**src/rtl/threshold_monitor_pkg.sv**
```systemverilog
// Shared definitions for the threshold monitor: sample width, debounce
// defaults and the hysteresis FSM state encoding.
package threshold_monitor_pkg;

    localparam int unsigned SAMPLE_W         = 8;
    localparam int unsigned DEBOUNCE_DEFAULT = 3;
    localparam int unsigned CNT_W_DEFAULT    = 4;

    localparam logic [1:0] ST_NORMAL   = 2'd0;
    localparam logic [1:0] ST_PEND_SET = 2'd1;
    localparam logic [1:0] ST_ALARM    = 2'd2;
    localparam logic [1:0] ST_PEND_CLR = 2'd3;

endpackage

```
**src/rtl/threshold_monitor_cmp8.sv**
```systemverilog
// Unsigned 8-bit magnitude compare: flags a strictly greater than b.
module threshold_monitor_cmp8
    import threshold_monitor_pkg::*;
(
    input  logic [SAMPLE_W-1:0] a,
    input  logic [SAMPLE_W-1:0] b,
    output logic                aGtB_c
);

    // Strict compare; equality is reported as not greater.
    assign aGtB_c = (a > b);

endmodule

```
**src/rtl/threshold_monitor_debounce_counter.sv**
```systemverilog
// Saturating debounce counter. reached_c flags that the count including the
// current increment equals DEBOUNCE, so the FSM can decide on the same edge
// that accepts the deciding sample. clr has priority over inc.
module threshold_monitor_debounce_counter
    import threshold_monitor_pkg::*;
#(
    parameter int unsigned DEBOUNCE = DEBOUNCE_DEFAULT,
    parameter int unsigned CNT_W    = CNT_W_DEFAULT
)
(
    input  logic clk,
    input  logic rst,
    input  logic inc,
    input  logic clr,
    output logic reached_c
);

    logic [CNT_W-1:0] cnt;
    logic [CNT_W-1:0] cntInc;

    // Saturating increment value
    always_comb begin
        cntInc = cnt;
        if (cnt != CNT_W'(DEBOUNCE)) begin
            cntInc = cnt + CNT_W'(1);
        end
    end

    assign reached_c = inc && (cntInc == CNT_W'(DEBOUNCE));

    // Count register
    always_ff @(posedge clk or posedge rst) begin
        if (rst) begin
            cnt <= '0;
        end else if (clr) begin
            cnt <= '0;
        end else if (inc) begin
            cnt <= cntInc;
        end
    end

endmodule

```
**src/rtl/threshold_monitor.sv**
```systemverilog
// Threshold monitor: compares accepted samples against hi/lo thresholds,
// debounces crossings through a hysteresis FSM and reports each alarm
// transition through a single-slot valid/ready event.
// Optional build macro: THRESHOLD_MONITOR_PEAK_EN (peak max/min tracking).
module threshold_monitor
    import threshold_monitor_pkg::*;
#(
    parameter int unsigned DEBOUNCE = DEBOUNCE_DEFAULT,
    parameter int unsigned CNT_W    = CNT_W_DEFAULT
)
(
    input  logic                clk,
    input  logic                rst,
    input  logic                sample_valid,
    output logic                sample_ready,
    input  logic [SAMPLE_W-1:0] sample_in,
    input  logic [SAMPLE_W-1:0] threshold_hi,
    input  logic [SAMPLE_W-1:0] threshold_lo,
    output logic                alarm,
    output logic                event_valid,
    input  logic                event_ready,
    output logic                event_rise,
    output logic [SAMPLE_W-1:0] peak_max,
    output logic [SAMPLE_W-1:0] peak_min
);

    logic [1:0] state;
    logic [1:0] stateNext;
    logic       accept;
    logic       above;
    logic       below;
    logic       qualify;
    logic       reached;
    logic       cntInc;
    logic       cntClr;
    logic       alarmNext;
    logic       eventValidNext;
    logic       eventRiseNext;

    assign accept = sample_valid && sample_ready;

    threshold_monitor_cmp8 cmpHi (
        .a      (sample_in),
        .b      (threshold_hi),
        .aGtB_c (above)
    );

    threshold_monitor_cmp8 cmpLo (
        .a      (threshold_lo),
        .b      (sample_in),
        .aGtB_c (below)
    );

    // Qualifying condition depends on which side of the hysteresis we are on
    assign qualify = ((state == ST_NORMAL) || (state == ST_PEND_SET)) ? above : below;
    assign cntInc  = accept && qualify;
    assign cntClr  = accept && (!qualify || reached);

    threshold_monitor_debounce_counter #(
        .DEBOUNCE (DEBOUNCE),
        .CNT_W    (CNT_W)
    ) debounce (
        .clk       (clk),
        .rst       (rst),
        .inc       (cntInc),
        .clr       (cntClr),
        .reached_c (reached)
    );

    // State register
    always_ff @(posedge clk or posedge rst) begin
        if (rst) begin
            state <= ST_NORMAL;
        end else begin
            state <= stateNext;
        end
    end

    // Next-state: FSM only moves on accepted samples
    always_comb begin
        stateNext = state;
        if (accept) begin
            case (state)
                ST_NORMAL:   if (above) stateNext = reached ? ST_ALARM : ST_PEND_SET;
                ST_PEND_SET: if (!above) stateNext = ST_NORMAL;
                             else if (reached) stateNext = ST_ALARM;
                ST_ALARM:    if (below) stateNext = reached ? ST_NORMAL : ST_PEND_CLR;
                ST_PEND_CLR: if (!below) stateNext = ST_ALARM;
                             else if (reached) stateNext = ST_NORMAL;
                default:     stateNext = ST_NORMAL;
            endcase
        end
    end

    // Output decode: event raised only on genuine alarm set/clear transitions
    always_comb begin
        alarmNext      = alarm;
        eventValidNext = event_valid;
        eventRiseNext  = event_rise;
        if (event_valid && event_ready) begin
            eventValidNext = 1'b0;
        end
        if ((stateNext == ST_ALARM) && ((state == ST_NORMAL) || (state == ST_PEND_SET))) begin
            alarmNext      = 1'b1;
            eventValidNext = 1'b1;
            eventRiseNext  = 1'b1;
        end
        if ((stateNext == ST_NORMAL) && ((state == ST_ALARM) || (state == ST_PEND_CLR))) begin
            alarmNext      = 1'b0;
            eventValidNext = 1'b1;
            eventRiseNext  = 1'b0;
        end
    end

    // Output registers; sample_ready blocks input while the event slot is full
    always_ff @(posedge clk or posedge rst) begin
        if (rst) begin
            alarm        <= 1'b0;
            event_valid  <= 1'b0;
            event_rise   <= 1'b0;
            sample_ready <= 1'b1;
        end else begin
            alarm        <= alarmNext;
            event_valid  <= eventValidNext;
            event_rise   <= eventRiseNext;
            sample_ready <= !eventValidNext;
        end
    end

`ifdef THRESHOLD_MONITOR_PEAK_EN
    // Peak tracking over every accepted sample; ties leave values unchanged
    always_ff @(posedge clk or posedge rst) begin
        if (rst) begin
            peak_max <= '0;
            peak_min <= '1;
        end else if (accept) begin
            if (sample_in > peak_max) peak_max <= sample_in;
            if (sample_in < peak_min) peak_min <= sample_in;
        end
    end
`else
    assign peak_max = '0;
    assign peak_min = '1;
`endif

endmodule
```
**config.mk**
```make
export PLATFORM = ihp-sg13g2
export DESIGN_NAME = threshold_monitor
export DESIGN_NICKNAME = d
export VERILOG_FILES = /design/src/rtl/threshold_monitor_pkg.sv /design/src/rtl/threshold_monitor_cmp8.sv /design/src/rtl/threshold_monitor_debounce_counter.sv /design/src/rtl/threshold_monitor.sv
export SDC_FILE = /design/constraint.sdc
export NUM_CORES = 1
export LEC_CHECK = 0
export BUFFER_PORTS_ARGS = -buffer_cell sg13g2_buf_1
export CAP_MARGIN = 0
export CORE_AREA = 22 22 85 88
export DETAILED_ROUTE_END_ITERATION = 10
export DIE_AREA = 0 0 107 110
export GPL_TIMING_DRIVEN = 0
export PLACE_DENSITY = 0.64
export SLEW_MARGIN = 15
export SYNTH_ARGS = -nofsm -noshare
export SYNTH_HDL_FRONTEND = slang
export SYNTH_SLANG_ARGS = --single-unit
```
**constraint.sdc**
```tcl
create_clock -name clk -period 3.85 [get_ports clk]
set_input_delay 0.9625 -clock clk [delete_from_list [all_inputs] [get_ports clk]]
set_output_delay 0.9625 -clock clk [all_outputs]
set_load 0.01 [all_outputs]
```
# [After elaboration in Yosys (flattened, before gate mapping)]
# Cells that the tools add are included.
[totals] rom_bits=0 in_bits=28 output_inout_bits=20 ram_bits=0 mem_count=0 latchBits=0 regBits=9 wordCells=49
[op_classes] addsub=1 reduce_logical=16 bitwise_logic=0 div=0 muxes=19 mul=0 n_eq_ne=6 n_shift=0 order_cmp=2
[ops] cell="2-to-1 mux 2 bit" n=9
[ops] cell="> comparator 8 bit" n=2
[ops] cell="2-to-1 mux 4 bit" n=3
[ops] cell="one-hot mux 2 bit (4 select lines)" n=1
[ops] cell="logical AND 1 bit" n=7
[ops] cell="equality test 2 bit (second input constant)" n=3
[ops] cell="2-to-1 mux 1 bit" n=6
[ops] cell="adder 4 x 1 -> 4 bit (second input constant)" n=1
[ops] cell="equality test 4 x 2 -> 1 bit (second input constant)" n=1
[ops] cell="logical NOT 2 bit" n=2
[ops] cell="!= test 4 x 2 -> 1 bit (second input constant)" n=1
[ops] cell="nonzero test 2 bit" n=2
[ops] cell="logical OR 1 bit" n=3
[ops] cell="equality test 2 x 1 -> 1 bit (second input constant)" n=1
[ops] cell="logical NOT 1 bit" n=2

# [Longest topological paths before layout]
# Gate-level depths: netlist of the first run.
[logic_depth] depth_word=14 depth_mapped=6 depth_no_buf=6

# [Hierarchy]
# From an unflattened synthesis of the first run, not the netlist that was laid out.
[unflattened] cells_unflattened=125 hier_area_um2=1482.4
[modules_own_cells] module="threshold_monitor_cmp8" seq_area_each_um2=0.0 instances=2 area_each_um2=301.2 cells_each=30
[modules_own_cells] module="threshold_monitor" seq_area_each_um2=196.0 instances=1 area_each_um2=515.3 cells_each=43
[modules_own_cells] module="threshold_monitor_debounce_counter" seq_area_each_um2=196.0 instances=1 area_each_um2=364.7 cells_each=22

# [Least setup slack after synthesis of the first run]
# Ideal clock, no wire load.
[synth_timing] path_type="input port to flip-flop" from="input port sample_in[3]" to="register event_valid" path_slack_ns=1.980 stages=6 path_buffers=0 arrival_time_ns=1.735 cell_sequence="xnor2_1 nand4_1 o21ai_1 o21ai_1 a221oi_1 o21ai_1"
[synth_via] elab_chain_len=12 elab_cells_between_ends=21 classes_between="2 x order compare; 1 x eq/ne; 13 x mux; 5 x reduce/logical"
[synth_lines] element="start, declared" line_no="threshold_monitor.sv:16" text="input logic [SAMPLE_W-1:0] sample_in,"
[synth_lines] element="> comparator 8 bit" line_no="threshold_monitor_cmp8.sv:11" text="assign aGtB_c = (a > b);"
[synth_lines] element="2-to-1 mux 1 bit" line_no="threshold_monitor.sv:55" text="assign qualify = ((state == ST_NORMAL) || (state == ST_PEND_SET)) ? above : below;"
[synth_lines] element="logical AND 1 bit" line_no="threshold_monitor.sv:56" text="assign cntInc = accept && qualify;"
[synth_lines] element="logical AND 1 bit" line_no="threshold_monitor_debounce_counter.sv:29" text="assign reached_c = inc && (cntInc == CNT_W'(DEBOUNCE));"
[synth_lines] element="2-to-1 mux 2 bit (on tied branches) (2 in series)"
[synth_lines] element="one-hot mux 2 bit (4 select lines) *" line_no="threshold_monitor.sv:83" text="case (state)"
[synth_lines] element="2-to-1 mux 2 bit *" line_no="threshold_monitor.sv:82" text="if (accept) begin"
[synth_lines] element="equality test 2 bit" line_no="threshold_monitor.sv:103" text="if ((stateNext == ST_ALARM) && ((state == ST_NORMAL) || (state == ST_PEND_SET))) begin"
[synth_lines] element="logical AND 1 bit" line_no="threshold_monitor.sv:103"
[synth_lines] element="2-to-1 mux 1 bit" line_no="threshold_monitor.sv:103"
[synth_lines] element="2-to-1 mux 1 bit *" line_no="threshold_monitor.sv:108" text="if ((stateNext == ST_NORMAL) && ((state == ST_ALARM) || (state == ST_PEND_CLR))) begin"
[synth_lines] element="named net eventValidNext" line_no="threshold_monitor.sv:37" text="logic eventValidNext;"
[synth_lines] element="end signal, assigned" line_no="threshold_monitor.sv:124" text="event_valid <= eventValidNext;"
[synth_lines] element="end, declared" line_no="threshold_monitor.sv:20" text="output logic event_valid,"
# The timed path passes the listed nets; every way through them passes the cells marked *.
# A chain may end at the register's enable or synchronous reset.

# [Worst setup path after layout of the first run]
# Same ends and word-level chain as after synthesis.

==> flow_metrics.env, run 1 <==
export IMPL_status="finished, final reports clean"
export IMPL_wl_per_cell_um=18.68
export IMPL_vdd_drop_max_v=0.0007415
export IMPL_die_y_um=110
export IMPL_clockBufferDepth=2
export IMPL_synth_compound_area_frac=0.1982
export IMPL_critPathBufInv=1
export IMPL_clock_latency_ns=0.15
export IMPL_crit_required_ns=3.86
export IMPL_layout_setup_ws_ns=1.791
export IMPL_synthSimpleGateAreaFrac=0.3135
export IMPL_first_pass_iters=4
export IMPL_finClkSkew_ns=0.006438
export IMPL_cts_root_buf="buf_2"
export IMPL_finalHoldViolCount=0
export IMPL_via_per_inst=4.813
export IMPL_synthCells=123
export IMPL_path_max_fanout=5
export IMPL_final_max_slew_viol_count=0
export IMPL_taps=0
export IMPL_worst_pin_slew_ns=0.3873
export IMPL_synth_seq_cells=8
export IMPL_drc=0
export IMPL_wl_metal3_mm=1.354
export IMPL_antenna_found_initial=0
export IMPL_fmax_ghz=0.4857
export IMPL_h_tree_depth=1
export IMPL_relSlewSlack=0.8455
export IMPL_synth_area_um2=1464
export IMPL_cts_tree="built"
export IMPL_synth_comb_area_leader="simple AND/OR/NAND/NOR gates"
export IMPL_port_buffers=31
export IMPL_num_rows=17
export IMPL_floorplan_initialDensity=0.3624
export IMPL_synth_xor_area_frac=0.08922
export IMPL_fin_crit_ns=2.059
export IMPL_vias=823
export IMPL_clock_sinks=8
export IMPL_leakagePower_nw=142.4
export IMPL_cts_buffers=3
export IMPL_die_x_um=107
export IMPL_ant_nets=0
export IMPL_dp_hpwl_mm=2.884
export IMPL_layout_cells_non_filler=171
export IMPL_synth_mux_area_fraction=0
export IMPL_place_congestion=0.5642
export IMPL_cap_viol_max_count=0
export IMPL_track_usage=0.03999
export IMPL_startpoint_type="input pin"
export IMPL_grt_pass1_vias=863
export IMPL_drv_fanout=0
export IMPL_critPathMaxStageDelay_ns=0.37
export IMPL_routed_wl_mm=3.195
export IMPL_cts_setup_buffers=0
export IMPL_power_density_nw_per_um2=148.7
export IMPL_grt_max_degree=9
export IMPL_synth_area_per_cell_um2=11.90
export IMPL_preCtsSetupSlack_ns=1.627
export IMPL_synth_cell_type_count=25
export IMPL_placed_area_um2=1791
export IMPL_arrival_ns=2.07
export IMPL_ctsHoldBuffers=0
export IMPL_tns_ns=0
export IMPL_drive_gt1_frac=0.02924
export IMPL_dieArea_um2=11770
export IMPL_wl_metal2_mm=1.800
export IMPL_cts_repair_resized=0
export IMPL_io_pins=48
export IMPL_yosysSeqAreaShare=0.2677
export IMPL_crit_type="input pin to register"
export IMPL_design_area_um2=1818
export IMPL_overflow=0
export IMPL_finalCritPeriodShare=0.5347
export IMPL_end_kind="register"
export IMPL_area_growth_pct=24.16
export IMPL_path_cells="buf_1 > xnor2_1 > nand4_1 > o21ai_1 > o21ai_1 > a221oi_1 > o21ai_1"
export IMPL_hold_path_class="register to register"
export IMPL_grt_first_pass_wirelength_mm=5.212
export IMPL_antennaDiodeCount=0
export IMPL_ys_warn_count=1
export IMPL_grt_setup_unrepaired="false"
export IMPL_clk_pin_slew_ns=0.04
export IMPL_crit_top_cell="o21ai_1"
export IMPL_critical_path_slowest_cell="a221oi_1"
export IMPL_nets=201
export IMPL_finalSetupViolCount=0
export IMPL_critPathTopFamily="compound AO/OA/AOI/OAI gates"
export IMPL_dp_cells=168
export IMPL_drtIter0Drc=62
export IMPL_core_um2=4041
export IMPL_dr_wl_metal4_um=41
## power breakdown
| group | switching [mW] | internal, mW |
|---|---|---|
| Sequential | 0.0124 | 0.142 |
| Combinational | 0.0453 | 0.0393 |
| Clock | 0.0160 | 0.0154 |
## per-stage QoR
step           power (mW)    util  hold WS, ns
5_1_grt            0.2885  0.4499       0.3310
2_1_floorplan      0.2109       -       0.2935
3_3_place_gp       0.2384  0.4432       0.2899
4_1_cts            0.2720  0.4499       0.3105
3_5_place_dp       0.2405  0.4432       0.2977
6_report           0.2704  0.4499       0.3013
## final cells by class
cell class / count / area, um2
fillers: 268 / 2223
inverters: 10 / 54.43
clock buffers: 3 / 27.22
plain buffers: 17 / 123.4
flip-flops and latches: 8 / 391.9
repair buffers: 31 / 225.0
tie cells: 16 / 116.1
multi-input cells: 86 / 880.0
## worst reg2reg max path, stage delays in order, from the launching register on
cell and delay (ns):
dfrbpq_1 0.20, inv_1 0.07, nor4_1 0.06, o21ai_1 0.05, o21ai_1 0.08, a221oi_1 0.37
o21ai_1 0.14
## cell usage in the layout, fill, tap and decap left out, types with 3 or more instances in the layout
cell	count
xnor2_1	5
nand4_1	4
o21ai_1	12
tiehi	8
a21oi_1	9
nand2b_1	10
nor2b_1	6
nor2_1	4
nand3b_1	4
buf_2	3
tielo	8
dfrbpq_1	8
inv_1	10
nand3_1	3
buf_1	48
xor2_1	4
a21o_1	5
nand2_1	8
## per-layer routing
| layer | track usage | vias to the layer above | part of all wire |
|---|---|---|---|
| Metal1 | - | 487 | - |
| Metal2 | 0.1070 | 325 | 0.56 |
| Metal3 | 0.05828 | 11 | 0.42 |
| Metal4 | 0 | 0 | 0.013 |
| Metal5 | 0 | - | 0 |
## path summary, 6_finish.rpt
check                                        to  slack [ns]         start  cells past startpoint
min in group asynchronous       debounce.cnt[1]        1.19           rst                      2
max in group asynchronous           event_valid        2.63           rst                      2
worst max-delay path                event_valid        1.79  sample_in[3]                      7
worst min register to register     sample_ready        0.30   event_valid                      2
worst min-delay path               sample_ready        0.30   event_valid                      2
worst max register to register      event_valid        2.74      state[1]                      6
## synthesized netlist by cell type, drive strengths merged
| cell type | instances | area share |
|---|---|---|
| a22oi | 2 | 0.015 |
| nand2 | 8 | 0.040 |
| nand3 | 3 | 0.019 |
| nor2b | 6 | 0.037 |
| tiehi | 1 | 0.0050 |
| o21ai | 12 | 0.074 |
| a221oi | 1 | 0.0099 |
| dfrbpq | 8 | 0.27 |
| nor4 | 2 | 0.015 |
| nor2 | 4 | 0.020 |
| a21o | 5 | 0.043 |
| and2 | 1 | 0.0062 |
| xnor2 | 5 | 0.050 |
| nand4 | 4 | 0.030 |
| inv | 10 | 0.037 |
| nand3b | 4 | 0.035 |
| a21oi | 9 | 0.056 |
| nor3 | 2 | 0.012 |
| or3 | 1 | 0.0087 |
| xor2 | 4 | 0.040 |
| or4 | 1 | 0.0099 |
| tielo | 1 | 0.0050 |
| buf | 17 | 0.084 |
| nand2b | 12 | 0.082 |
## flip-flops by register name, indices dropped and copies added, names as in the netlist
| name | flops |
|---|---|
| debounce.cnt | 4 |
| sample_ready | 1 |
| event_valid | 1 |
| state | 1 |
| event_rise | 1 |
## logic make-up after synthesis
kind of cell / after synthesis
AOI/OAI and AO/OA: 29
buffers and inverters: 27
xor gates and xnor gates: 9
other: 2
and+or+nand+nor: 48
DFF: 8
(Power assumes the default switching activity.)
==> inputs of run 2 (changes only) <==
--- a/config.mk
+++ b/config.mk
@@ -11,7 +11,7 @@
 export DETAILED_ROUTE_END_ITERATION = 10
 export DIE_AREA = 0 0 107 110
 export GPL_TIMING_DRIVEN = 0
-export PLACE_DENSITY = 0.64
+export PLACE_DENSITY = 0.67
 export SLEW_MARGIN = 15
 export SYNTH_ARGS = -nofsm -noshare
 export SYNTH_HDL_FRONTEND = slang
==> constraint.sdc (replaced) <==
create_clock -name clk -period 1.65 [get_ports clk]
set_input_delay 0.4125 -clock clk [delete_from_list [all_inputs] [get_ports clk]]
set_output_delay 0.4125 -clock clk [all_outputs]
set_load 0.01 [all_outputs]
==> run 2 against run 1 <==
  * Register-to-register slack lost 2.2 ns
  * Sequential power grew 130%
  * Clock-buffer cell count is the same
  * Combinational power grew 140%
  * Total power grew 130%
  * Flip-flop and latch count is the same
  * Critical path depth is the same
  * Largest power group unchanged
  * Critical path type unchanged
==> flow_metrics.env, run 2 (same netlist as run 1, synthesis figures left out) <==
export IMPL_status="finished, final reports clean"
export IMPL_hold_depth=2
export IMPL_mostFrequentLayoutCells="48 x buf_1, 12 x o21ai_1, 10 x inv_1, 10 x nand2b_1, 9 x a21oi_1"
export IMPL_clk_pin_slew_ns=0.05
export IMPL_via_per_inst=4.766
export IMPL_cts_buffers=3
export IMPL_p_comb_frac=0.314
export IMPL_design_area_um2=1818
export IMPL_finClkSkew_ns=0.005089
export IMPL_grt_max_degree=9
export IMPL_h_tree_depth=1
export IMPL_ctsHoldBuffers=0
export IMPL_antenna_found_initial=0
export IMPL_largest_register_ffs=4
export IMPL_cts_setup_buffers=0
export IMPL_startpoint_type="input pin"
export IMPL_cts_root_buf="buf_2"
export IMPL_clock_sinks=8
export IMPL_overflow=0
export IMPL_vdd_drop_max_v=0.001247
export IMPL_r2r_cells=6
export IMPL_grt_first_pass_wirelength_mm=5.263
export IMPL_port_buffers=31
export IMPL_nets=201
export IMPL_arrival_ns=1.49
export IMPL_crit_type="input pin to register"
export IMPL_grt_setup_unrepaired="false"
export IMPL_regMostFlops="debounce.cnt"
export IMPL_leakagePower_nw=138.5
export IMPL_final_max_slew_viol_count=0
export IMPL_track_usage=0.04088
export IMPL_routed_wl_mm=3.415
export IMPL_placed_area_um2=1791
export IMPL_die_x_um=107
export IMPL_place_congestion=0.5322
export IMPL_end_kind="register"
export IMPL_fmax_ghz=0.6763
export IMPL_clock_latency_ns=0.15
export IMPL_drc=0
export IMPL_seqPwrFrac=0.567
export IMPL_path_max_fanout=5
export IMPL_reg2reg_to="event_valid"
export IMPL_first_pass_iters=4
export IMPL_drtIter0Drc=41
export IMPL_num_rows=17
export IMPL_io_pins=48
export IMPL_clockBufferDepth=2
export IMPL_worstReg2RegStart="state[1]"
export IMPL_power_density_nw_per_um2=348.4
export IMPL_vias=815
export IMPL_p_int_mw=0.4585
export IMPL_finalHoldViolCount=0
export IMPL_fin_crit_ns=1.479
export IMPL_drv_fanout=0
export IMPL_cap_viol_max_count=0
export IMPL_switching_power_mw=0.1748
export IMPL_cts_tree="built"
export IMPL_taps=0
export IMPL_finalSetupViolCount=0
export IMPL_power_switching_share=0.2760
export IMPL_hold_path_class="register to register"
export IMPL_core_um2=4041
export IMPL_cts_repair_resized=0
export IMPL_wl_per_cell_um=19.97
export IMPL_dp_hpwl_mm=3.063
export IMPL_dieArea_um2=11770
export IMPL_layout_commonest_cell="buf_1"
export IMPL_area_growth_pct=24.16
export IMPL_hold_end="sample_ready"
export IMPL_finalCritPeriodShare=0.8962
export IMPL_die_y_um=110
export IMPL_grt_pass1_vias=862
export IMPL_ant_nets=0
export IMPL_min_delay_start="event_valid"
export IMPL_preCtsSetupSlack_ns=-0.01009
export IMPL_worst_pin_slew_ns=0.3627
export IMPL_layout_setup_ws_ns=0.1713
export IMPL_drive_gt1_frac=0.02924
export IMPL_relSlewSlack=0.8554
export IMPL_ff2ff_setup_slack_ns=0.56
export IMPL_clockPowerShare=0.119
export IMPL_antennaDiodeCount=0
export IMPL_crit_required_ns=1.67
export IMPL_floorplan_initialDensity=0.3624
run 2: cell counts in the layout (fill, tap and decap cells not counted):
Identical to the previous run, type by type.
run 2: worst max path at each step:
| stage | to | from | cells past startpoint | slack (ns) |
|---|---|---|---|---|
| final | event_valid | sample_in[3] | 7 | 0.17 |
| after global routing | event_valid | sample_in[3] | 7 | 0.03 |
| after floorplan | event_valid | sample_in[3] | 6 | 0.33 |
| after detailed placement | event_valid | sample_in[3] | 7 | -0.01 |
| after global placement | debounce.cnt[2] | sample_in[3] | 7 | 0.009 |
| after CTS | event_valid | sample_in[3] | 7 | 0.16 |
run 2: power by group through the flow:
stage          sequential, mW  combinational (mW)  clock, mW
4_1_cts                 0.361               0.198     0.0778
2_1_floorplan           0.360               0.132          0
6_report                0.359               0.199     0.0753
5_1_grt                 0.366               0.223     0.0822
3_5_place_dp            0.364               0.199          0
3_3_place_gp            0.362               0.192          0
run 2: layout make-up:
type / instances / area (um2)
timing repair buffer: 31 / 225.0
multi-input combinational: 86 / 880.0
buffer: 17 / 123.4
fill: 281 / 2223
clock buffer: 3 / 27.22
inverter: 10 / 54.43
sequential: 8 / 391.9
tie: 16 / 116.1
run 2: metal layers:
metal / global-route usage / wire (um)
Metal2: 0.1095 / 2011
Metal3: 0.05892 / 1348
Metal4: 0.0008170 / 55
Metal5: 0 / 0
run 2: worst max-delay path, stage by stage:
cell	delay, ns
buf_1	0.11
xnor2_1	0.11
nand4_1	0.16
o21ai_1	0.13
o21ai_1	0.08
a221oi_1	0.35
o21ai_1	0.14
run 2: stage by stage:
stage                     utilization  instances  total power, mW  TNS (ns)  hold slack, ns
final                          0.4499        171           0.6334         0          0.2996
after global routing           0.4499        171           0.6706         0          0.3328
after CTS                      0.4499        171           0.6366         0          0.3093
after detailed placement       0.4432        168           0.5625  -0.02014          0.3000
after global placement         0.4432        168           0.5539         0          0.2869
after floorplan                     -        137           0.4920         0          0.2935
==> inputs of run 3 (changes only) <==
--- a/config.mk
+++ b/config.mk
@@ -8,10 +8,11 @@
 export BUFFER_PORTS_ARGS = -buffer_cell sg13g2_buf_1
 export CAP_MARGIN = 0
 export CORE_AREA = 22 22 85 88
+export CTS_CLUSTER_DIAMETER = 150
 export DETAILED_ROUTE_END_ITERATION = 10
 export DIE_AREA = 0 0 107 110
 export GPL_TIMING_DRIVEN = 0
-export PLACE_DENSITY = 0.67
+export PLACE_DENSITY = 0.64
 export SLEW_MARGIN = 15
 export SYNTH_ARGS = -nofsm -noshare
 export SYNTH_HDL_FRONTEND = slang
==> constraint.sdc (replaced) <==
create_clock -name clk -period 1.46 [get_ports clk]
set_input_delay 0.365 -clock clk [delete_from_list [all_inputs] [get_ports clk]]
set_output_delay 0.365 -clock clk [all_outputs]
set_load 0.005 [all_outputs]
==> run 3 against run 2 <==
  * First-iteration DRC count increased by 61%
  * Non-clock buffer count rose by 1
  * Final area up 0.50%
  * Hold slack better by 0.0017 ns
  * Die area unchanged
  * Combinational power is 10% higher
  * Routed wire length fell by 6.8%
  * Clock skew increased by 0.0027 ns
  * Critical path depth rose by 1
  * Critical path type unchanged
==> flow_metrics.env, run 3 (same netlist as run 1, synthesis figures left out) <==
export IMPL_status="finished, final reports clean"
export IMPL_arrival_ns=1.34
export IMPL_fin_crit_ns=1.316
export IMPL_core_um2=4041
export IMPL_drtIter0Drc=66
export IMPL_ff2ff_setup_slack_ns=0.39
export IMPL_finalSetupViolCount=0
export IMPL_preCtsSetupSlack_ns=-0.1657
export IMPL_port_buffers=31
export IMPL_p_int_mw=0.5233
export IMPL_leakagePower_nw=142.2
export IMPL_cts_buffers=3
export IMPL_area_growth_pct=24.78
export IMPL_vdd_drop_max_v=0.002061
export IMPL_path_max_fanout=5
export IMPL_path_cells="buf_1 > xnor2_1 > nand4_1 > o21ai_1 > o21ai_1 > a221oi_1 > buf_2 > o21ai_1"
export IMPL_critPathTopFamily="compound AO/OA/AOI/OAI gates"
export IMPL_cts_tree="built"
export IMPL_floorplan_initialDensity=0.3624
export IMPL_drive_gt1_frac=0.03488
export IMPL_hold_path_class="register to register"
export IMPL_place_congestion=0.5642
export IMPL_first_pass_iters=4
export IMPL_finalHoldViolCount=0
export IMPL_crit_top_cell="o21ai_1"
export IMPL_drv_fanout=0
export IMPL_io_pins=48
export IMPL_crit_type="input pin to register"
export IMPL_overflow=0
export IMPL_cap_viol_max_count=0
export IMPL_final_max_slew_viol_count=0
export IMPL_mostFrequentLayoutCells="48 x buf_1, 12 x o21ai_1, 10 x inv_1, 10 x nand2b_1, 9 x a21oi_1"
export IMPL_route_top_layer_used="Metal4"
export IMPL_regMostFlops="debounce.cnt"
export IMPL_clockBufferDepth=2
export IMPL_multi_input_area_um2=880.0
export IMPL_grt_pass1_vias=863
export IMPL_final_util=0.4522
export IMPL_power_density_nw_per_um2=388.3
export IMPL_seqPwrFrac=0.573
export IMPL_fmax_ghz=0.7602
export IMPL_dr_wl_metal4_um=28
export IMPL_wl_metal2_mm=1.802
export IMPL_wl_metal3_mm=1.352
export IMPL_grt_max_degree=9
export IMPL_finalCritPeriodShare=0.9010
export IMPL_layout_commonest_cell="buf_1"
export IMPL_finClkSkew_ns=0.007830
export IMPL_fillers=267
export IMPL_taps=0
export IMPL_h_tree_depth=1
export IMPL_grt_first_pass_wirelength_mm=5.212
export IMPL_p_comb_frac=0.308
export IMPL_num_rows=17
export IMPL_worst_pin_slew_ns=0.2528
export IMPL_die_x_um=107
export IMPL_vias=817
export IMPL_crit_required_ns=1.49
export IMPL_critPathMaxStageDelay_ns=0.16
export IMPL_ctsHoldBuffers=0
export IMPL_track_usage=0.03999
export IMPL_dieArea_um2=11770
export IMPL_antennaDiodeCount=0
export IMPL_critPathBufInv=2
export IMPL_end_kind="register"
export IMPL_antenna_found_initial=0
export IMPL_switching_power_mw=0.1859
export IMPL_routed_wl_mm=3.184
export IMPL_clk_pin_slew_ns=0.04
export IMPL_via_per_inst=4.750
export IMPL_cts_root_buf="buf_2"
export IMPL_startpoint_type="input pin"
export IMPL_relSlewSlack=0.8992
export IMPL_hold_ws_ns=0.3013
export IMPL_wl_per_cell_um=18.51
export IMPL_clock_latency_ns=0.15
export IMPL_grt_setup_unrepaired="false"
export IMPL_clock_sinks=8
export IMPL_clockPowerShare=0.119
export IMPL_regArea_um2=391.9
export IMPL_critical_path_slowest_cell="nand4_1"
export IMPL_power_switching_share=0.2621
export IMPL_dp_hpwl_mm=2.884
export IMPL_layout_setup_ws_ns=0.1445
export IMPL_largest_register_ffs=4
export IMPL_drc=0
export IMPL_ant_nets=0
export IMPL_nets=202
export IMPL_die_y_um=110
-- run 3: worst min-delay path, delay by kind of cell, from the launching register on --
family / cells / cell delay (ns)
flops: 1 / 0.18
simple gates: 1 / 0.04
compound gates: 1 / 0.05
-- run 3: through the flow --
stage	cells	TNS [ns]	cell area, um2	total power, mW
CTS	171	0	1818	0.7061
global placement	168	-0.7530	1791	0.6178
floorplan	137	0	1566	0.5453
detailed placement	168	-0.9694	1791	0.6234
finish	172	0	1827	0.7094
global route	172	0	1827	0.7566
-- run 3: per-layer routing --
metal   vias to the layer above  GRT usage
Metal1                      488          -
Metal4                        0          0
Metal5                        -          0
Metal3                        9    0.05828
Metal2                      320     0.1070
-- run 3: final timing paths --
| check | from | end | cells past startpoint |
|---|---|---|---|
| max | sample_in[3] | event_valid | 8 |
| min | event_valid | sample_ready | 2 |
| max reg2reg | state[1] | event_valid | 7 |
| min reg2reg | event_valid | sample_ready | 2 |
| max in group asynchronous | rst | event_valid | 2 |
| min in group asynchronous | rst | debounce.cnt[1] | 2 |
-- run 3: power groups by stage --
stage                     logic, mW  clock network, mW  registers [mW]
after floorplan               0.142                  0           0.403
after global placement        0.208                  0           0.410
after CTS                     0.213             0.0862           0.407
after global routing          0.248             0.0957           0.413
final                         0.219             0.0842           0.407
after detailed placement      0.212                  0           0.411
-- run 3: layout make-up --
cell class              count  area share
repair buffers             32      0.1281
flip-flops and latches      8      0.2145
plain buffers              17     0.06753
clock buffers               3     0.01490
multi-input cells          86      0.4816
tie cells                  16     0.06356
inverters                  10     0.02979
-- run 3: what timing repair did --
action,in CTS,in global routing
pin swaps,1,1
setup endpoints to repair,2,6
gates resized for setup,0,0
hold endpoints to repair,0,0
setup buffers,0,1
